Note: the PDK is modified. The flow below ran on ASAP7 with modified .lib files, in which the cells' delays, pin capacitances and power were randomly rescaled. The results are therefore not those of the original ASAP7. The other PDK files (.lef, .gds, wire RC) are unchanged.

--- src/rtl/relu_vec_if.sv ---
// Handshake and data bundle for relu_vec: masked operand vectors in, re-masked
// result vector out.
interface relu_vec_if #(
  parameter int unsigned N = 8,
  parameter int unsigned M = 4
) ();
  logic [1:0]       mode;
  logic             in_valid;
  logic             in_ready;
  logic [2*N*M-1:0] g_input;
  logic [N*M-1:0]   e_input;
  logic             out_valid;
  logic             out_ready;
  logic [N*M-1:0]   o;
  logic             busy;

  modport master (
    output mode, in_valid, g_input, e_input, out_ready,
    input  in_ready, out_valid, o, busy
  );

  modport slave (
    input  mode, in_valid, g_input, e_input, out_ready,
    output in_ready, out_valid, o, busy
  );
endinterface

--- src/rtl/relu_vec.sv ---
// Masked vector activation: reconstructs x = r1 + (x - r1), applies the selected
// activation, re-masks with r2. One element per cycle through a 2-stage pipeline.
module relu_vec #(
  parameter int unsigned N    = 8,
  parameter int unsigned M    = 4,
  parameter int unsigned FRAC = 0
) (
  input logic      clk,
  input logic      rst,
  relu_vec_if.slave bus
);

  localparam int unsigned IW = $clog2(M + 1);
  localparam logic [IW-1:0] MaxIdx  = IW'(M);
  localparam logic [IW-1:0] LastIdx = IW'(M - 1);

  typedef enum logic [1:0] {StIdle, StBusy, StDone} state_e;

  state_e           state_q, state_d;
  logic [2*N*M-1:0] g_q, g_d;
  logic [N*M-1:0]   e_q, e_d;
  logic [1:0]       mode_q, mode_d;
  logic [IW-1:0]    idx_q, idx_d;
  logic [IW-1:0]    xidx_q, xidx_d;
  logic [N-1:0]     x_q, x_d;
  logic             xvld_q, xvld_d;
  logic [N*M-1:0]   o_q, o_d;
  logic             ov_q, ov_d;

  int unsigned      s1_i, s2_i;
  logic [N-1:0]     r1_s, e_s, r2_s, relu_s, y_s;

  // Operand select for stage 1 (clipped once the index runs past the vector)
  // and stage 2 (index of the element held in x_q).
  always_comb begin
    s1_i   = (idx_q != MaxIdx) ? 32'(idx_q) : 32'd0;
    s2_i   = 32'(xidx_q);
    r1_s   = g_q[2*N*s1_i + N +: N];
    e_s    = e_q[N*s1_i +: N];
    r2_s   = g_q[2*N*s2_i +: N];
    relu_s = x_q[N-1] ? '0 : x_q;
    y_s    = '0;
    unique case (mode_q)
      2'd0: y_s = relu_s;
      2'd1: y_s = x_q;
      2'd2: y_s[0] = ~x_q[N-1];
      2'd3: y_s = relu_s >> FRAC;
      default: y_s = '0;
    endcase
  end

  always_comb begin
    state_d = state_q;
    g_d     = g_q;
    e_d     = e_q;
    mode_d  = mode_q;
    idx_d   = idx_q;
    xidx_d  = xidx_q;
    x_d     = x_q;
    xvld_d  = xvld_q;
    o_d     = o_q;
    ov_d    = ov_q;
    unique case (state_q)
      StIdle: begin
        if (bus.in_valid) begin
          g_d     = bus.g_input;
          e_d     = bus.e_input;
          mode_d  = bus.mode;
          idx_d   = '0;
          xvld_d  = 1'b0;
          state_d = StBusy;
        end
      end
      StBusy: begin
        if (idx_q != MaxIdx) begin
          x_d    = r1_s + e_s;
          xidx_d = idx_q;
          xvld_d = 1'b1;
          idx_d  = idx_q + IW'(1);
        end else begin
          xvld_d = 1'b0;
        end
        if (xvld_q) begin
          o_d[N*s2_i +: N] = y_s - r2_s;
          if (xidx_q == LastIdx) begin
            state_d = StDone;
            ov_d    = 1'b1;
          end
        end
      end
      StDone: begin
        if (bus.out_ready) begin
          state_d = StIdle;
          ov_d    = 1'b0;
        end
      end
      default: state_d = StIdle;
    endcase
  end

  always_ff @(posedge clk or posedge rst) begin
    if (rst) begin
      state_q <= StIdle;
      g_q     <= '0;
      e_q     <= '0;
      mode_q  <= '0;
      idx_q   <= '0;
      xidx_q  <= '0;
      x_q     <= '0;
      xvld_q  <= 1'b0;
      o_q     <= '0;
      ov_q    <= 1'b0;
    end else begin
      state_q <= state_d;
      g_q     <= g_d;
      e_q     <= e_d;
      mode_q  <= mode_d;
      idx_q   <= idx_d;
      xidx_q  <= xidx_d;
      x_q     <= x_d;
      xvld_q  <= xvld_d;
      o_q     <= o_d;
      ov_q    <= ov_d;
    end
  end

  // in_ready drops combinationally with rst so nothing is offered during reset.
  assign bus.in_ready  = (state_q == StIdle) & ~rst;
  assign bus.busy      = (state_q == StBusy);
  assign bus.out_valid = ov_q;
  assign bus.o         = o_q;

endmodule

--- src/flat_wrapper.sv ---
// flat-port wrapper written by rule: the top's interface ports become plain ports
module relu_vec_flat 
#(
  parameter int unsigned N    = 8,
  parameter int unsigned M    = 4,
  parameter int unsigned FRAC = 0
)
  (clk, rst, bus_mode, bus_in_valid, bus_g_input, bus_e_input, bus_out_ready, bus_in_ready, bus_out_valid, bus_o, bus_busy);
  relu_vec_if #(.N(N), .M(M)) bus_i ();
  input logic clk;
  input logic rst;
  input wire logic [$bits(bus_i.mode)-1:0] bus_mode;
  input wire logic [$bits(bus_i.in_valid)-1:0] bus_in_valid;
  input wire logic [$bits(bus_i.g_input)-1:0] bus_g_input;
  input wire logic [$bits(bus_i.e_input)-1:0] bus_e_input;
  input wire logic [$bits(bus_i.out_ready)-1:0] bus_out_ready;
  output wire logic [$bits(bus_i.in_ready)-1:0] bus_in_ready;
  output wire logic [$bits(bus_i.out_valid)-1:0] bus_out_valid;
  output wire logic [$bits(bus_i.o)-1:0] bus_o;
  output wire logic [$bits(bus_i.busy)-1:0] bus_busy;
  assign bus_i.mode = bus_mode;
  assign bus_i.in_valid = bus_in_valid;
  assign bus_i.g_input = bus_g_input;
  assign bus_i.e_input = bus_e_input;
  assign bus_i.out_ready = bus_out_ready;
  assign bus_in_ready = bus_i.in_ready;
  assign bus_out_valid = bus_i.out_valid;
  assign bus_o = bus_i.o;
  assign bus_busy = bus_i.busy;
  relu_vec #(.N(N), .M(M), .FRAC(FRAC)) u_core (.clk(clk), .rst(rst), .bus(bus_i));
endmodule
--- config.mk ---
export PLATFORM = asap7
export DESIGN_NAME = relu_vec_flat
export DESIGN_NICKNAME = d
export VERILOG_FILES = /design/src/rtl/relu_vec_if.sv /design/src/rtl/relu_vec.sv /design/src/flat_wrapper.sv
export SDC_FILE = /design/constraint.sdc
export NUM_CORES = 1
export LEC_CHECK = 0
export BC_NLDM_LIB_FILES = /design/modified/asap7sc7p5t_AO_RVT_FF_nldm_211120.lib /design/modified/asap7sc7p5t_INVBUF_RVT_FF_nldm_220122.lib /design/modified/asap7sc7p5t_OA_RVT_FF_nldm_211120.lib /design/modified/asap7sc7p5t_SIMPLE_RVT_FF_nldm_211120.lib /design/modified/asap7sc7p5t_SEQ_RVT_FF_nldm_220123.lib
export BUFFER_PORTS_ARGS = -buffer_cell BUFx2_ASAP7_75t_R
export CAP_MARGIN = 20
export CORE_UTILIZATION = 63
export CORNER = BC
export DETAILED_ROUTE_END_ITERATION = 10
export PLACE_DENSITY = 0.88
export SYNTH_ARGS = -nofsm -noshare
export SYNTH_HDL_FRONTEND = slang
export SYNTH_SLANG_ARGS = --single-unit
--- constraint.sdc ---
# times in ps, capacitances in fF
create_clock -name clk -period 1148 [get_ports clk]
set_input_delay 0 -clock clk [delete_from_list [all_inputs] [get_ports clk]]
set_output_delay 0 -clock clk [all_outputs]
set_load 1 [all_outputs]
--- asap7_excerpts/config.mk ---
# From asap7/config.mk (excerpt)
# The design's config.mk overrides what is set with ?=.
export DONT_USE_CELLS          = *x1p*_ASAP7* *xp*_ASAP7*
export DONT_USE_CELLS          += SDF* ICG*
export MIN_ROUTING_LAYER       ?= M2
export MIN_CLK_ROUTING_LAYER   ?= M4
export MAX_ROUTING_LAYER       ?= M7
--- asap7_excerpts/tech.lef ---
# From asap7/lef/asap7_tech_1x_201209.lef (excerpt)
LAYER M1
  TYPE ROUTING ;
  DIRECTION VERTICAL ;
  PITCH 0.036 ;
  WIDTH 0.018 ;
END M1
LAYER M2
  TYPE ROUTING ;
  DIRECTION HORIZONTAL ;
  WIDTH 0.018 ;
  PITCH 0.045 0.036 ;
END M2
LAYER M3
  TYPE ROUTING ;
  DIRECTION VERTICAL ;
  PITCH 0.036 ;
  WIDTH 0.018 ;
END M3
LAYER M4
  TYPE ROUTING ;
  DIRECTION HORIZONTAL ;
  PITCH 0.048 ;
  WIDTH 0.024 ;
END M4
LAYER M5
  TYPE ROUTING ;
  DIRECTION VERTICAL ;
  PITCH 0.048 ;
  WIDTH 0.024 ;
END M5
LAYER M6
  TYPE ROUTING ;
  DIRECTION HORIZONTAL ;
  PITCH 0.064 ;
  WIDTH 0.032 ;
END M6
LAYER M7
  TYPE ROUTING ;
  DIRECTION VERTICAL ;
  PITCH 0.064 ;
  WIDTH 0.032 ;
  TYPE ROUTING ;
  DIRECTION VERTICAL ;
END M7
# From asap7/lef/asap7sc7p5t_28_R_1x_220121a.lef (excerpt)
SITE asap7sc7p5t
  CLASS CORE ;
  SIZE 0.054 BY 0.270 ;
END asap7sc7p5t
--- asap7_excerpts/setRC.tcl ---
# From asap7/setRC.tcl (excerpt)
# Resistance in kohm and capacitance in fF, per um of wire. Final timing uses extracted values instead.
set_layer_rc -layer M2 -resistance 4.62311E-02 -capacitance 1.84542E-01
set_layer_rc -layer M3 -resistance 3.63251E-02 -capacitance 1.53955E-01
set_layer_rc -layer M4 -resistance 2.03083E-02 -capacitance 1.89434E-01
set_layer_rc -layer M5 -resistance 1.93005E-02 -capacitance 1.71593E-01
set_layer_rc -layer M6 -resistance 1.18619E-02 -capacitance 1.76146E-01
set_layer_rc -layer M7 -resistance 1.25311E-02 -capacitance 1.47030E-01
set_wire_rc -signal -resistance 3.23151E-02 -capacitance 1.73323E-01
set_wire_rc -clock -resistance 5.13971E-02 -capacitance 1.44549E-01
--- asap7_excerpts/modified/cells.lib ---
/* modified .lib: these are not the original PDK's values */
/* Excerpt of the modified library that the flow read. It holds, for a selection of cell families,
   the type with the most total area after synthesis of the first run. It also covers part of the
   worst setup path after synthesis of the first run. Some of that path's arcs have their delay
   table, with only the index points near the path's slews and loads. Where several tables fit an
   arc's edges, the slowest sets its delay; tables that set no delay on this path are left out.
   Further tables are examples, with their first few index points only. Units and nominal
   conditions, the same in each file, are given once. Everything else is left out. */
/* /design/modified/asap7sc7p5t_AO_RVT_FF_nldm_211120.lib (modified) */
library (asap7sc7p5t_AO_RVT_FF_nldm_211120) {
  delay_model : table_lookup;
  capacitive_load_unit (1,ff);
  leakage_power_unit : "1pW";
  time_unit : "1ps";
  voltage_unit : "1V";
  nom_voltage : 0.77;
  lu_table_template (delay_template_7x7_x1) {
    variable_1 : input_net_transition;
    variable_2 : total_output_net_capacitance;
  }
  cell (AO21x1_ASAP7_75t_R) {
    area : 0.08748;
    leakage_power () {
      value : 84.4756;
    }
    pin (Y) {
      direction : output;
      function : "(A1 * A2) + (B)";
      max_capacitance : 46.08;
      timing () {
        related_pin : "A2";
        timing_sense : positive_unate;
        timing_type : combinational;
        cell_rise (delay_template_7x7_x1) {
          index_1 ("5, 10");
          index_2 ("0.72, 1.44, 2.88");
          values ( \
            "12.6383, 14.9541, 19.1024", \
            "14.0485, 16.3611, 20.5135" \
          );
        }
      }
    }
    pin (A1) {
      direction : input;
      capacitance : 0.638608;
    }
    pin (A2) {
      direction : input;
      capacitance : 0.653198;
    }
    pin (B) {
      direction : input;
      capacitance : 0.653497;
    }
  }
}
/* /design/modified/asap7sc7p5t_INVBUF_RVT_FF_nldm_220122.lib (modified) */
library (asap7sc7p5t_INVBUF_RVT_FF_nldm_211120) {
  lu_table_template (delay_template_7x7_x1) {
    variable_1 : input_net_transition;
    variable_2 : total_output_net_capacitance;
  }
  cell (BUFx2_ASAP7_75t_R) {
    area : 0.0729;
    leakage_power () {
      value : 95.6765;
    }
    pin (Y) {
      direction : output;
      function : "A";
      max_capacitance : 92.16;
    }
    pin (A) {
      direction : input;
      capacitance : 0.732843;
    }
  }
  cell (BUFx3_ASAP7_75t_R) {
    area : 0.08748;
    pin (Y) {
      direction : output;
      function : "A";
      max_capacitance : 92.16;
      timing () {
        related_pin : "A";
        timing_sense : positive_unate;
        timing_type : combinational;
        cell_fall (delay_template_7x7_x1) {
          index_1 ("20, 40");
          index_2 ("5.76, 11.52, 23.04");
          values ( \
            "33.9136, 41.6134, 56.1456", \
            "41.6458, 49.4971, 64.0982" \
          );
        }
      }
    }
    pin (A) {
      direction : input;
      capacitance : 0.880762;
    }
  }
  cell (INVx1_ASAP7_75t_R) {
    area : 0.04374;
    leakage_power () {
      value : 17.2866;
    }
    pin (Y) {
      direction : output;
      function : "!A";
      max_capacitance : 46.08;
      timing () {
        related_pin : "A";
        timing_sense : negative_unate;
        timing_type : combinational;
        cell_rise (delay_template_7x7_x1) {
          index_1 ("5, 10, 20");
          index_2 ("1.44, 2.88");
          values ( \
            "8.17137, 12.5794", \
            "10.0883, 14.4764", \
            "13.2878, 18.4854" \
          );
        }
      }
    }
    pin (A) {
      direction : input;
      capacitance : 0.902505;
    }
  }
}
/* /design/modified/asap7sc7p5t_OA_RVT_FF_nldm_211120.lib (modified) */
library (asap7sc7p5t_OA_RVT_FF_nldm_211120) {
  lu_table_template (delay_template_7x7_x1) {
    variable_1 : input_net_transition;
    variable_2 : total_output_net_capacitance;
  }
  power_lut_template (power_template_7x7_x1) {
    variable_1 : input_transition_time;
    variable_2 : total_output_net_capacitance;
  }
  cell (OA211x2_ASAP7_75t_R) {
    area : 0.11664;
    pin (Y) {
      direction : output;
      function : "(A1 * B * C) + (A2 * B * C)";
      max_capacitance : 92.16;
      timing () {
        related_pin : "C";
        timing_sense : positive_unate;
        timing_type : combinational;
        when : "(A1 * A2 * B)";
        cell_fall (delay_template_7x7_x1) {
          index_1 ("20, 40");
          index_2 ("1.44, 2.88, 5.76");
          values ( \
            "47.2879, 51.6134, 58.4393", \
            "57.7881, 62.1165, 68.9229" \
          );
        }
      }
    }
    pin (A1) {
      direction : input;
      capacitance : 0.708927;
    }
    pin (A2) {
      direction : input;
      capacitance : 0.747249;
    }
    pin (B) {
      direction : input;
      capacitance : 0.572492;
    }
    pin (C) {
      direction : input;
      capacitance : 0.585912;
    }
  }
  cell (OA21x2_ASAP7_75t_R) {
    area : 0.10206;
    leakage_power () {
      value : 76.9554;
    }
    pin (Y) {
      direction : output;
      function : "(A1 * B) + (A2 * B)";
      max_capacitance : 92.16;
      internal_power () {
        related_pin : "B";
        when : "(!A1 * A2)";
        rise_power (power_template_7x7_x1) {
          index_1 ("5, 10, 20");
          index_2 ("1.44, 2.88");
          values ( \
            "0.203412, 0.212825", \
            "0.197885, 0.206673", \
            "0.193429, 0.199718" \
          );
        }
      }
    }
    pin (A1) {
      direction : input;
      capacitance : 0.810048;
    }
    pin (A2) {
      direction : input;
      capacitance : 0.849522;
    }
    pin (B) {
      direction : input;
      capacitance : 0.833581;
    }
  }
}
/* /design/modified/asap7sc7p5t_SIMPLE_RVT_FF_nldm_211120.lib (modified) */
library (asap7sc7p5t_SIMPLE_RVT_FF_nldm_250407) {
  lu_table_template (delay_template_7x7) {
    variable_1 : input_net_transition;
    variable_2 : total_output_net_capacitance;
  }
  power_lut_template (power_template_7x7) {
    variable_1 : input_transition_time;
    variable_2 : total_output_net_capacitance;
  }
  cell (AND2x2_ASAP7_75t_R) {
    area : 0.08748;
    cell_leakage_power : 97.7868;
    leakage_power () {
      value : 97.7868;
    }
    pin (Y) {
      direction : output;
      function : "(A * B)";
      max_capacitance : 92.16;
      timing () {
        related_pin : "A";
        timing_sense : positive_unate;
        timing_type : combinational;
        cell_rise (delay_template_7x7) {
          index_1 ("5, 10, 20");
          index_2 ("1.44, 2.88, 5.76");
          values ( \
            "20.2305, 23.6946, 29.6701", \
            "21.5809, 25.0416, 31.0093", \
            "23.9907, 27.4699, 33.4552" \
          );
        }
      }
    }
    pin (A) {
      direction : input;
      capacitance : 0.605114;
    }
    pin (B) {
      direction : input;
      capacitance : 0.617402;
    }
  }
  cell (MAJx2_ASAP7_75t_R) {
    area : 0.13122;
    cell_leakage_power : 135.031;
    leakage_power () {
      value : 135.031;
    }
    pin (Y) {
      direction : output;
      function : "(A * B) + (A * C) + (B * C)";
      max_capacitance : 92.16;
      timing () {
        related_pin : "C";
        timing_sense : positive_unate;
        timing_type : combinational;
        when : "(!A * B)";
        cell_fall (delay_template_7x7) {
          index_1 ("10, 20");
          index_2 ("1.44, 2.88, 5.76");
          values ( \
            "25.4159, 28.5181, 33.6444", \
            "28.3956, 31.4913, 36.6204" \
          );
        }
      }
    }
    pin (A) {
      direction : input;
      capacitance : 0.798708;
    }
    pin (B) {
      direction : input;
      capacitance : 1.51335;
    }
    pin (C) {
      direction : input;
      capacitance : 1.30324;
    }
  }
  cell (NAND2x1_ASAP7_75t_R) {
    area : 0.08748;
    cell_leakage_power : 64.2601;
    leakage_power () {
      value : 64.2601;
    }
    pin (Y) {
      direction : output;
      function : "(!A) + (!B)";
      max_capacitance : 46.08;
      timing () {
        related_pin : "A";
        timing_sense : negative_unate;
        timing_type : combinational;
        cell_rise (delay_template_7x7) {
          index_1 ("5, 10, 20");
          index_2 ("0.72, 1.44");
          values ( \
            "8.99573, 11.3184", \
            "10.897, 13.2335", \
            "14.2614, 17.0414" \
          );
        }
      }
      internal_power () {
        related_pin : "B";
        rise_power (power_template_7x7) {
          index_1 ("5, 10, 20");
          index_2 ("0.72, 1.44");
          values ( \
            "0.240863, 0.263341", \
            "0.219681, 0.239183", \
            "0.212193, 0.223859" \
          );
        }
      }
    }
    pin (A) {
      direction : input;
      capacitance : 1.12214;
    }
    pin (B) {
      direction : input;
      capacitance : 1.12377;
    }
  }
  cell (NOR2x1_ASAP7_75t_R) {
    area : 0.08748;
    cell_leakage_power : 41.7443;
    leakage_power () {
      value : 41.7443;
    }
    pin (Y) {
      direction : output;
      function : "(!A * !B)";
      max_capacitance : 46.08;
      timing () {
        related_pin : "A";
        timing_sense : negative_unate;
        timing_type : combinational;
        cell_rise (delay_template_7x7) {
          index_1 ("5, 10");
          index_2 ("0.72, 1.44, 2.88");
          values ( \
            "6.93307, 8.86336, 12.6387", \
            "8.1784, 10.1703, 13.9646" \
          );
        }
      }
    }
    pin (A) {
      direction : input;
      capacitance : 1.13302;
    }
    pin (B) {
      direction : input;
      capacitance : 1.14836;
    }
  }
  cell (OR2x2_ASAP7_75t_R) {
    area : 0.08748;
    cell_leakage_power : 55.5355;
    leakage_power () {
      value : 55.5355;
    }
    pin (Y) {
      direction : output;
      function : "(A) + (B)";
      max_capacitance : 92.16;
      timing () {
        related_pin : "A";
        timing_sense : positive_unate;
        timing_type : combinational;
        cell_rise (delay_template_7x7) {
          index_1 ("5, 10, 20");
          index_2 ("1.44, 2.88, 5.76");
          values ( \
            "13.998, 16.3062, 20.3753", \
            "15.5275, 17.8297, 21.9063", \
            "18.4102, 20.7123, 24.7781" \
          );
        }
      }
    }
    pin (A) {
      direction : input;
      capacitance : 0.551154;
    }
    pin (B) {
      direction : input;
      capacitance : 0.54916;
    }
  }
  cell (TIEHIx1_ASAP7_75t_R) {
    area : 0.04374;
    cell_leakage_power : 0.752416;
    leakage_power () {
      value : 0.752416;
    }
    pin (H) {
      direction : output;
      function : "1";
    }
  }
  cell (XNOR2x2_ASAP7_75t_R) {
    area : 0.16038;
    cell_leakage_power : 128.123;
    leakage_power () {
      value : 128.123;
    }
    pin (Y) {
      direction : output;
      function : "(A * B) + (!A * !B)";
      max_capacitance : 92.16;
    }
    pin (A) {
      direction : input;
      capacitance : 1.42856;
    }
    pin (B) {
      direction : input;
      capacitance : 1.33893;
    }
  }
  cell (XOR2x2_ASAP7_75t_R) {
    area : 0.16038;
    pin (Y) {
      direction : output;
      function : "(A * !B) + (!A * B)";
      max_capacitance : 92.16;
      timing () {
        related_pin : "B";
        timing_sense : non_unate;
        timing_type : combinational;
        cell_rise (delay_template_7x7) {
          index_1 ("5, 10, 20, 40");
          index_2 ("1.44, 2.88, 5.76");
          values ( \
            "27.3197, 30.3307, 35.4831", \
            "29.2009, 32.2205, 37.3599", \
            "32.6051, 35.6221, 40.7642", \
            "37.6983, 40.7017, 45.8372" \
          );
        }
      }
    }
    pin (A) {
      direction : input;
      capacitance : 1.31449;
    }
    pin (B) {
      direction : input;
      capacitance : 1.4279;
    }
  }
}
/* /design/modified/asap7sc7p5t_SEQ_RVT_FF_nldm_220123.lib (modified) */
library (asap7sc7p5t_SEQ_RVT_FF_nldm_220123) {
  lu_table_template (delay_template_7x7) {
    variable_1 : input_net_transition;
    variable_2 : total_output_net_capacitance;
  }
  power_lut_template (passive_power_template_7x1) {
    variable_1 : input_transition_time;
  }
  cell (DFFASRHQNx1_ASAP7_75t_R) {
    area : 0.37908;
    leakage_power () {
      value : 181.137;
    }
    pin (QN) {
      direction : output;
      function : "IQN";
      max_capacitance : 46.08;
      timing () {
        related_pin : "CLK";
        timing_sense : non_unate;
        timing_type : rising_edge;
        cell_fall (delay_template_7x7) {
          index_1 ("5, 10");
          index_2 ("0.72, 1.44, 2.88");
          values ( \
            "36.8876, 40.8451, 47.2242", \
            "38.4351, 42.3977, 48.7774" \
          );
        }
      }
    }
    pin (CLK) {
      direction : input;
      capacitance : 0.543404;
      internal_power () {
        when : "(!D * !RESETN * !SETN * !QN)";
        rise_power (passive_power_template_7x1) {
          index_1 ("5, 10");
          values ( \
            "0.224115, 0.220872" \
          );
        }
      }
    }
    pin (D) {
      direction : input;
      capacitance : 0.673303;
    }
    pin (RESETN) {
      direction : input;
      capacitance : 0.867142;
    }
    pin (SETN) {
      direction : input;
      capacitance : 1.25762;
    }
    ff (IQN,IQNN) {
      clear : "!SETN";
      clocked_on : "CLK";
      next_state : "!D";
      preset : "!RESETN";
    }
  }
}
The following results are with the modified .lib, not the original.
**Cells and area after synthesis of the first run, for the excerpt's cell types**

Instances and area:

| library cell | count | area (sq um) |
|---|---|---|
| DFFASRHQNx1 | 148 | 56.104 |
| OA21x2 | 128 | 13.064 |
| NAND2x1 | 117 | 10.235 |
| INVx1 | 108 | 4.724 |
| OA211x2 | 40 | 4.666 |
| AO21x1 | 53 | 4.636 |
| OR2x2 | 49 | 4.287 |
| BUFx2 | 42 | 3.062 |
| AND2x2 | 31 | 2.712 |
| XNOR2x2 | 16 | 2.566 |
| XOR2x2 | 8 | 1.283 |
| NOR2x1 | 14 | 1.225 |
| MAJx2 | 7 | 0.919 |
| BUFx3 | 3 | 0.262 |
| TIEHIx1 | 1 | 0.044 |
| types not in the excerpt (19) | 78 | 9.812 |
| all cells | 843 | 119.600 |

**Worst setup path after synthesis of the first run, arc by arc**

Ideal clock, no wire load.

- Path type: flip-flop to flip-flop
- Launch clock arrival: 0.0 ps

Arc by arc:

| library cell | timing arc | edge in and out | slew at the input (ps) | fanout | load capacitance (fF) | arc delay (ps) | output arrival (ps) |
|---|---|---|---|---|---|---|---|
| DFFASRHQNx1 | CLK to QN | rise to fall | 0.0 | 1 | 0.73 | 35.4 | 35.4 |
| BUFx2 | A to Y | fall to fall | 14.6 | 6 | 5.25 | 34.9 | 70.3 |
| BUFx3 | A to Y | fall to fall | 25.8 | 10 | 9.76 | 41.6 | 111.8 |
| BUFx2 | A to Y | fall to fall | 31.2 | 10 | 7.90 | 47.3 | 159.1 |
| AO21x1 | A2 to Y | fall to fall | 36.7 | 3 | 2.14 | 25.1 | 184.3 |
| BUFx2 | A to Y | fall to fall | 14.7 | 10 | 8.41 | 41.1 | 225.4 |
| OA211x2 | C to Y | fall to fall | 38.0 | 1 | 0.90 | 55.1 | 280.5 |
| INVx1 | A to Y | fall to rise | 14.9 | 2 | 2.48 | 15.1 | 295.6 |
| FAx1 | CI to CON | rise to fall | 20.8 | 2 | 2.80 | 29.8 | 325.4 |
| FAx1 | CI to CON | fall to rise | 47.5 | 2 | 2.32 | 42.2 | 367.6 |
| INVx1 | A to Y | rise to fall | 59.6 | 1 | 0.80 | 12.6 | 380.1 |
| MAJx2 | A to Y | fall to fall | 17.1 | 1 | 1.30 | 27.0 | 407.1 |
| MAJx2 | C to Y | fall to fall | 10.5 | 2 | 2.00 | 26.8 | 433.9 |
| AO32x1 | A1 to Y | fall to fall | 12.7 | 1 | 1.42 | 23.5 | 457.4 |
| XOR2x2 | B to Y | fall to rise | 12.7 | 1 | 0.65 | 28.5 | 485.9 |
| AO21x1 | A2 to Y | rise to rise | 7.8 | 1 | 0.67 | 13.3 | 499.2 |

- Arrival: 499.2 ps
- Data required time: 1133.1 ps
- Setup slack: 633.9 ps

The following results are with the modified .lib, not the original.
==> out/results.tsv, run 1 <==
metric	value	unit
reg-to-reg slack, setup	547	ps
FILL cells	363	
Worst Hold Launch	bus_g_input[38]	
placed cells	1182	
Root Driver	BUFx4	
Tightest Pin Transition	268	ps
number of H-tree levels	4	
final std cells w/o fill	1674	
Site Rows	50	
final worst slack	547	ps
Worst-path clk slew	25	ps
postcts setup bufs	0	
Crit Path Max Fanout	25	
Storage cell area	56.1	sq um
sequential-to-total area share from yosys stat	46.9	%
CTS resizes	0	
static leakage	87.8	nW
HP Class	in2reg	
element type at the critical path start	flop	
worst skew pair latency	118	ps
VDD IR max	3150	uV
Ant. Diodes	0	
Multi-input gate area	55.2	sq um
Syn Area/Cell	0.142	sq um
DR pass1 iterations	4	
IO Port Bufs	136	
hold endpoint	u_core.g_q[38]	
CP Capture Type	flop	
final setup vio count	0	
# IOs	137	
mean number of vias per cell	7.56	
Final Cycle Share	52.4	%
Fin. Hold Viols	1	
vias in the first global route	9517	
most common cell after layout, fill and taps aside	BUFx2	
WP data required	1252	ps
Post-Synthesis Cell Area	120	sq um
violated checks	hold timing	
pre-CTS setup slack	620	ps
1st-iter DRT viols	519	
Post-Synthesis Cells	843	
DR WL M3	2200	um
Crit Path Category	reg2reg	
DRT Wirelength	4370	um
DR DRC count	0	
worst rel slew slack	16.2	%
Synth-to-Final Area Change	45.9	%
DPL Wire Length	1740	um
crit path DAT	705	ps
Worst Reg-to-Reg Cells	12	
Pwr Total	1.56	mW
Final Critical Period	601	ps
Min-Delay Path Depth	6	
M2 wire length	1000	um
Clock Tree Buf Depth	2	
Max Slew Vio Count	0	
vias post-DR	12655	
gr usage total	15.6	%
Synth Register Bits	148	
top sig layer	M7	
setup_tns	0	ps
pwr/cell area	8910	nW/um^2
top post-synthesis cells by area	DFFASRHQNx1 (47%), OA21x2 (11%), NAND2x1 (8.6%), INVx1 (3.9%), OA211x2 (3.9%)	
yosys warns	1	
fraction of layout cells with a size suffix above 1	58.7	%
RSZ-0062 raised after global routing	false	
placed cell area	136	sq um
die area	249	sq um
most frequent cells in the layout	BUFx2 (594), DFFASRHQNx1 (148), TIEHIx1 (148)	
CTS sink cnt	148	
Starting Density	64.6	%
largest net degree at the start of global routing	90	
reg-to-reg startpoint	u_core.idx_q[0]	
maxcap violations	0	
post-route cell area	175	sq um
Cell variety after synth	34	
Antenna Nets Post-Route	0	
leading area contributor after synthesis	DFFASRHQNx1	
global-route wire length before repair	4890	um
Peak Freq	1660	MHz
Critical R2R Capture	u_core.x_q[7]	
M4 Wirelength	849	um
gpl congestion	0.599	
WL/cell	2.61	um
Synth top area share	46.9	%
Hold WS	-1.17	ps
final clock skew	9.58	ps
TritonCTS clock tree	done	
Core Box Area	185	sq um
cts bufs inserted	17	
status	complete, but fails checks	
Final #Nets	1666	
GRT overflow	0	
die width	15.8	um
die height	15.8	um
Core Util, Final	94.3	%
layout make-up:
class                           count  area share, %
Clock buffer                       21           2.34
Clock inverter                     11          0.510
Inverter                          108           2.73
Multi-Input combinational cell    539           31.6
Sequential cell                   148           32.1
Tap cell                          100           1.67
Tie cell                          148           3.71
Timing Repair Buffer              599           25.3
report_power, final:
group	switching (mW)	internal (mW)	total, mW
clock network	0.0985	0.102	0.201
logic	0.539	0.475	1.01
registers	0.110	0.231	0.340
Yosys cell counts:
master,instances
DFFASRHQNx1,148
OA21x2,128
NAND2x1,117
INVx1,108
AO21x1,53
OR2x2,49
BUFx2,42
OA211x2,40
AND2x2,31
OR3x1,17
XNOR2x2,16
NOR2x1,14
AND3x1,13
XOR2x2,8
AO32x1,7
MAJx2,7
OAI21x1,7
OA31x2,5
AND4x1,4
OR4x1,4
BUFx3,3
FAx1,3
AO211x2,2
AO221x1,2
AOI21x1,2
BUFx6f,2
NOR3x1,2
OA221x2,2
OA22x2,2
AOI211x1,1
AOI221x1,1
OR5x1,1
TIEHIx1,1
XNOR2x1,1
repair_timing:
action                                  in CTS  in global routing
hold endpoints to repair                   163                142
endpoints found under the setup margin       0                  0
hold buffers                               245                213
sequential cells by signal, indices dropped and copies added, names as in the netlist:
signal / cells
u_core.e_q: 32
u_core.g_q: 64
u_core.bus.out_valid: 1
u_core.idx_q: 3
u_core.mode_q: 2
u_core.xvld_q: 1
u_core.xidx_q: 3
u_core.x_q: 8
u_core.state_q: 2
u_core.bus.o: 32
per-layer routing:
metal | up-vias | GRT usage (%)
M1 | 4049 | -
M2 | 6260 | 34.1
M3 | 1986 | 33.4
M4 | 334 | 4.34
M5 | 24 | 4.69
M6 | 2 | 0
M7 | - | 0
critical path, stage by stage, from the launching register on:
cell and delay, ps:
DFFASRHQNx1 103, INVx1 83, OA211x2 91, OA211x2 40, INVx1 20, FAx1 35, FAx1 51, INVx1 19
MAJx2 31, MAJx2 30, AO32x1 25, XOR2x2 30, AO21x1 15
worst max-delay path by stage:
stage	startpoint	to	slack (ps)	cells past startpoint
after global placement	u_core.idx_q[0]	u_core.x_q[7]	626	12
final	u_core.idx_q[0]	u_core.x_q[7]	547	12
after floorplan	u_core.idx_q[1]	u_core.x_q[7]	634	15
after detailed placement	u_core.idx_q[0]	u_core.x_q[7]	620	12
after CTS	u_core.idx_q[0]	u_core.x_q[7]	617	12
after global routing	u_core.idx_q[0]	u_core.x_q[7]	556	12
kinds of logic (layout without fill, tap and decap cells):
kind of cell | Yosys count | after routing | synth area share, %
AOI/OAI and AO/OA | 252 | 252 | 22.8
xor gates and xnor gates | 25 | 25 | 3.36
adders and majority gates | 10 | 10 | 1.28
buffers and inverters | 155 | 739 | 6.97
DFF | 148 | 148 | 46.9
other | 1 | 148 | 0.0366
and+or+nand+nor | 252 | 252 | 18.7
Power figures use the tool's default switching activity.
==> run 2: changes to the inputs <==
- CORE_UTILIZATION: 63 -> 58
- PLACE_DENSITY: 0.88 -> 0.82
- clock period: 1148 -> 625 ps (I/O delays scaled with it)
The following results are with the modified .lib, not the original.
==> run 2 against run 1 <==
Against the previous run:
- the flow now finishes without violations
- critical path depth increased by 2
- global-route usage decreased by 2.7 points
- die area increased by 7.5%
- non-clock buffer count increased by 5
- first-iteration DRC count decreased by 36%
- flip-flop and latch count unchanged
- register-to-register slack got worse by 430 ps
- highest routed layer unchanged
==> out/results.tsv, run 2 (synthesis results as in run 1) <==
metric	value	unit	change
status	completed		
setup_tns	0	ps	unchanged
HP Class	in2reg		
global-route wire length before repair	4460	um	-8.9%
TritonCTS clock tree	done		
DRT Wirelength	3570	um	-18%
WP data required	724	ps	-528 ps
RSZ-0062 raised after global routing	false		
Seq pwr share	21.7	%	-0.2 points
Crit Path Max Fanout	21		-16%
Antenna Nets Post-Route	0		unchanged
Fin. Hold Viols	0		-1
cts bufs inserted	17		unchanged
# IOs	137		unchanged
Worst-path clk slew	25	ps	about the same
WL/cell	2.12	um	-19%
mean number of vias per cell	6.80		-10%
pwr/cell area	15800	nW/um^2	+77%
Final Critical Period	504	ps	-97.7 ps
worst rel slew slack	3.63	%	-13 points
Min-Delay Path Depth	7		+1
sequence of cells on the critical path	INVx1 > AO21x1 > OA21x2 > INVx1 > OA211x2 > INVx1 > FAx1 > FAx1 > INVx1 > MAJx2 > MAJx2 > AO32x1 > XOR2x2 > AO21x1		
most common cell after layout, fill and taps aside	BUFx2		
gpl congestion	0.563		-6.0%
Starting Density	59.5	%	-5.1 points
die width	16.4	um	+3.7%
placed cell area	136	sq um	+0.21%
fraction of layout cells with a size suffix above 1	58.8	%	+0.13 points
family with the most delay on the worst path	adder cells		
worst skew pair latency	117	ps	about the same
Ant. Diodes	0		unchanged
Clock Tree Buf Depth	2		unchanged
Root Driver	BUFx4		
Crit Path Category	reg2reg		
number of buffers and inverters on the critical path	4		+1
GRT overflow	0		unchanged
final worst slack	121	ps	-425 ps
VDD IR max	5360	uV	+70%
largest net degree at the start of global routing	108		+20%
pre-CTS setup slack	145	ps	-475 ps
Worst Reg-to-Reg Cells	14		+2
Combinational Power Share	64.4	%	-0.8 points
placed cells	1188		+0.51%
IO Port Bufs	136		unchanged
power share of the clock group	13.8	%	+0.9 points
sw frac	46.1	%	-1.9 points
Site Rows	52		+4.0%
Stages on worst setup path	14		+2
crit path DAT	603	ps	-102 ps
Final Cycle Share	80.6	%	+28 points
final setup vio count	0		unchanged
final std cells w/o fill	1683		+0.54%
CTS sink cnt	148		unchanged
die area	268	sq um	+7.5%
Core Util, Final	87.2	%	-7.1 points
internal power	1.49	mW	+84%
post-route cell area	175	sq um	+0.36%
max reg flops	64		unchanged
Synth-to-Final Area Change	46.4	%	
maxcap violations	0		unchanged
static leakage	88.0	nW	+0.31%
DPL Wire Length	1730	um	-0.45%
1st-iter DRT viols	331		-36%
Final #Nets	1671		+0.30%
vias in the first global route	9179		-3.6%
most frequent cells in the layout	BUFx2 (598), DFFASRHQNx1 (148), TIEHIx1 (148)		
DR DRC count	0		unchanged
Worst path slowest cell	DFFASRHQNx1		
final clock skew	8.56	ps	-1.02 ps
Peak Freq	1980	MHz	+19%
most used cell, CP	INVx1		
number of H-tree levels	4		unchanged
gr usage total	12.9	%	-2.7 points
Max Slew Vio Count	0		unchanged
Largest Register	u_core.g_q		
Tightest Pin Transition	308	ps	+40.2 ps
die height	16.4	um	+3.7%
Core Box Area	201	sq um	+8.5%
CP Capture Type	flop		
DR pass1 iterations	4		unchanged
max incr delay on CP	101	ps	-2 ps
sw power	1.27	mW	+71%
vias post-DR	11443		-9.6%
element type at the critical path start	flop		
[run 2: changes by cell type in the layout (fill, tap and decap cells not counted), sizes merged]
cell  delta
BUF      +5
[run 2: what timing repair did]
| item | CTS | global route |
|---|---|---|
| setup buffers | 0 | 0 |
| endpoints found under the hold margin | 155 | 138 |
| resized for setup | 0 | 0 |
| hold buffers | 245 | 218 |
[run 2: cell type report]
cell class	count	area (sq um)
sequential	148	56.1
multi-input combinational	539	55.2
timing repair buffer	604	44.3
fill	734	25.8
tie	148	6.47
inverter	108	4.77
clock buffer	21	4.30
tap	104	3.03
clock inverter	11	0.991
[run 2: layer usage]
layer  track usage (%)  up-vias  wire, um
M1                   -     4058         -
M2                29.9     6025      1010
M3                26.6     1186      1870
M4                3.68      168       509
M5                3.34        4       170
M6                   0        2         1
M7                   0        -         4
[run 2: power by group through the flow]
stage / combinational (mW) / sequential [mW] / clock, mW
floorplan: 1.38 / 0.554 / 0
global placement: 1.49 / 0.594 / 0
detailed placement: 1.51 / 0.595 / 0
CTS: 1.65 / 0.589 / 0.378
global route: 1.83 / 0.608 / 0.392
finish: 1.78 / 0.601 / 0.383
[run 2: worst reg2reg max path: stages, from the launching register on]
cell and delay [ps]:
DFFASRHQNx1 101, INVx1 57, AO21x1 22, OA21x2 26, INVx1 12, OA211x2 42
INVx1 18, FAx1 32, FAx1 44, INVx1 13, MAJx2 27, MAJx2 28
AO32x1 25, XOR2x2 30, AO21x1 14
[run 2: path summary, 6_finish.rpt]
check	startpoint	endpoint	slack, ps
max	u_core.idx_q[1]	u_core.x_q[7]	121
min	bus_g_input[10]	u_core.g_q[10]	0.8
max reg2reg	u_core.idx_q[1]	u_core.x_q[7]	121
min reg2reg	u_core.x_q[2]	u_core.x_q[2]	52
max in group asynchronous	rst	u_core.g_q[48]	494
min in group asynchronous	rst	u_core.e_q[3]	16
[run 2: per-stage QoR]
step | hold WS [ps] | power [mW]
2_1_floorplan | 5.40 | 1.93
6_report | 0.768 | 2.76
5_1_grt | 0.765 | 2.84
3_5_place_dp | 27.8 | 2.10
4_1_cts | -82.5 | 2.62
3_3_place_gp | 26.5 | 2.09
==> run 3: changes to the inputs <==
- ABC_AREA: unset -> 1
- clock period: 625 -> 485 ps (I/O delays scaled with it)
The following results are with the modified .lib, not the original.
==> run 3 against run 2 <==
Against the previous run:
- synthesized area increased by 2.9%
- register-to-register slack got worse by 83 ps
- largest cell class is now multi-input combinational cells
- hold slack gained 5.4 ps
- cell count grew 5.0%
- first-iteration DRC count grew 18%
- largest power group unchanged
- critical path depth did not move
- final area rose by 3.9%
- setup slack got worse by 83 ps
- power rose by 33%
- routed wire length up 9.7%
==> out/results.tsv, run 3 <==
metric	value	unit	change
status	completed		
setup_tns	0	ps	unchanged
worst skew pair latency	116	ps	about the same
leading area contributor after synthesis	DFFASRHQNx1		
Post-Synthesis Cell Area	123	sq um	+2.9%
DPL Wire Length	1720	um	-0.43%
Worst-path clk slew	24	ps	-2 ps
Crit Path Category	reg2reg		
top post-synthesis cells by area	DFFASRHQNx1 (46%), NOR2x1 (12%), AO21x1 (11%), AOI21x1 (7.5%), INVx1 (3.6%)		
Core Box Area	208	sq um	+3.5%
max reg flops	64		unchanged
Synth Register Bits	148		unchanged
count leader, synth	NOR2x1		
maxcap violations	0		unchanged
Crit Path Max Fanout	18		-14%
gpl congestion	0.552		-2.0%
CTS resizes	0		unchanged
CP Capture Type	flop		
postcts setup bufs	0		unchanged
static leakage	87.4	nW	-0.69%
top post-synthesis cells by count	NOR2x1 (174), AO21x1 (153), DFFASRHQNx1 (148)		
cts bufs inserted	17		unchanged
Ant. Diodes	0		unchanged
most frequent cells in the layout	BUFx2 (642), NOR2x1 (174), AO21x1 (153)		
sw frac	53.1	%	+7.0 points
Final Critical Period	447	ps	-57.0 ps
post-synthesis async set-or-reset flop share	100	%	unchanged
WL/cell	2.21	um	+4.5%
M2 wire length	1070	um	+6.3%
1st-iter DRT viols	391		+18%
top sig layer	M6		
FILL cells	577		-21%
vias in the first global route	9393		+2.3%
DRT Wirelength	3910	um	+9.7%
Largest Register	u_core.g_q		
yosys warns	1		unchanged
Fin. Hold Viols	0		unchanged
M4 Wirelength	552	um	+8.4%
fraction of layout cells with a size suffix above 1	45.9	%	-13 points
die width	16.6	um	+1.3%
number of H-tree levels	4		unchanged
GRT overflow	0		unchanged
HP Class	in2reg		
gr usage total	12.5	%	-0.45 points
Combinational Power Share	65.6	%	+1.2 points
top_reg_cell synth	DFFASRHQNx1		
WP data required	583	ps	-141 ps
Starting Density	59.2	%	-0.30 points
crit path DAT	545	ps	-58 ps
vias post-DR	12075		+5.5%
Hold WS	6.16	ps	+5.40 ps
Max Slew Vio Count	0		unchanged
internal power	1.72	mW	+16%
worst rel slew slack	6.74	%	+3.1 points
RSZ-0062 raised after global routing	false		
Synth top area share	45.6	%	-1.3 points
TritonCTS clock tree	done		
Cell variety after synth	35		+2.9%
most common cell after layout, fill and taps aside	BUFx2		
post-route cell area	182	sq um	+3.9%
cts hold-fix bufs	255		+4.1%
Final #Nets	1753		+4.9%
final clock skew	6.93	ps	-1.63 ps
Antenna Nets Post-Route	0		unchanged
Tightest Pin Transition	298	ps	-9.97 ps
DR WL M3	2070	um	+11%
Site Rows	53		+1.9%
Syn Area/Cell	0.140	sq um	-1.1%
# IOs	137		unchanged
final setup vio count	0		unchanged
element type at the critical path start	flop		
final worst slack	38.2	ps	-83.0 ps
DR pass1 iterations	4		unchanged
DR DRC count	0		unchanged
pwr/cell area	20200	nW/um^2	+28%
IO Port Bufs	136		unchanged
power share of the clock group	13.4	%	-0.4 points
Synth-to-Final Area Change	47.8	%	
mean number of vias per cell	6.83		+0.51%
pre-CTS setup slack	81.0	ps	-63.7 ps
largest net degree at the start of global routing	82		-24%
Seq pwr share	21.0	%	-0.7 points
CTS sink cnt	148		unchanged
die area	275	sq um	+2.6%
Post-Synthesis Cells	877		+4.0%
sw power	1.95	mW	+53%
Clock Tree Buf Depth	2		unchanged
Final Cycle Share	92.1	%	+12 points
Peak Freq	2240	MHz	+13%
sequential-to-total area share from yosys stat	45.6	%	-1.3 points
Root Driver	BUFx4		
global-route wire length before repair	4520	um	+1.5%
die height	16.6	um	+1.3%
placed cell area	140	sq um	+2.7%
VDD IR max	8630	uV	+61%
[run 3: final cells by class]
type                    count  area (sq um)  share of cell area [%]
well taps                 106          3.09                    1.70
clock buffers              25          4.77                    2.62
clock inverters             7         0.525                   0.289
inverters                 111          5.09                    2.80
repair buffers            650          47.9                    26.3
tie cells                 148          6.47                    3.56
multi-input cells         572          58.0                    31.9
flip-flops and latches    148          56.1                    30.8
[run 3: through the flow]
step	util, %	power, mW	std cells
5_1_grt	87.5	3.76	1767
3_5_place_dp	67.2	2.78	1230
3_3_place_gp	67.2	2.75	1230
4_1_cts	78.7	3.46	1517
6_report	87.5	3.68	1767
2_1_floorplan	-	2.56	1024
[run 3: per-layer routing]
metal  track usage, %  vias up
M2               27.7     6272
M1                  -     4192
M5               3.58        6
M4               3.45      209
M6                  0        0
M7                  0        -
M3               26.4     1396
[run 3: path summary, 6_finish.rpt]
check | start | endpoint | slack (ps) | cells after the start
worst max-delay path | u_core.idx_q[1] | u_core.x_q[7] | 38 | 14
worst min-delay path | bus_g_input[50] | u_core.g_q[50] | 6 | 7
worst max register to register | u_core.idx_q[1] | u_core.x_q[7] | 38 | 14
worst min register to register | u_core.bus.out_valid | u_core.bus.out_valid | 43 | 1
max in group asynchronous | rst | u_core.e_q[15] | 369 | 7
min in group asynchronous | rst | u_core.bus.o[19] | 17 | 7
[run 3: critical path: stages (launching register included)]
cell	delay (ps)
DFFASRHQNx1	49
INVx1	58
NOR2x2	24
NOR2x2	40
AOI21x1	21
INVx1	19
FAx1	51
FAx1	37
INVx1	27
AOI211x1	24
NOR2x1	22
NAND2x1	13
AOI21x1	12
NOR2x1	12
AOI21x1	10
[run 3: logic make-up after synthesis]
family	Yosys count	synth area share, %
and+or+nand+nor	294	23.3
DFF	148	45.6
xor gates and xnor gates	11	1.43
adders and majority gates	3	0.497
AOI/OAI and AO/OA	264	21.8
other	1	0.0355
buffers and inverters	156	7.35
[run 3: power groups by stage]
stage	Clock [mW]	Sequential, mW	Combinational (mW)
after floorplan	0	0.714	1.84
after global placement	0	0.757	1.99
after detailed placement	0	0.756	2.02
after CTS	0.484	0.749	2.22
after global routing	0.500	0.776	2.48
final	0.491	0.772	2.41
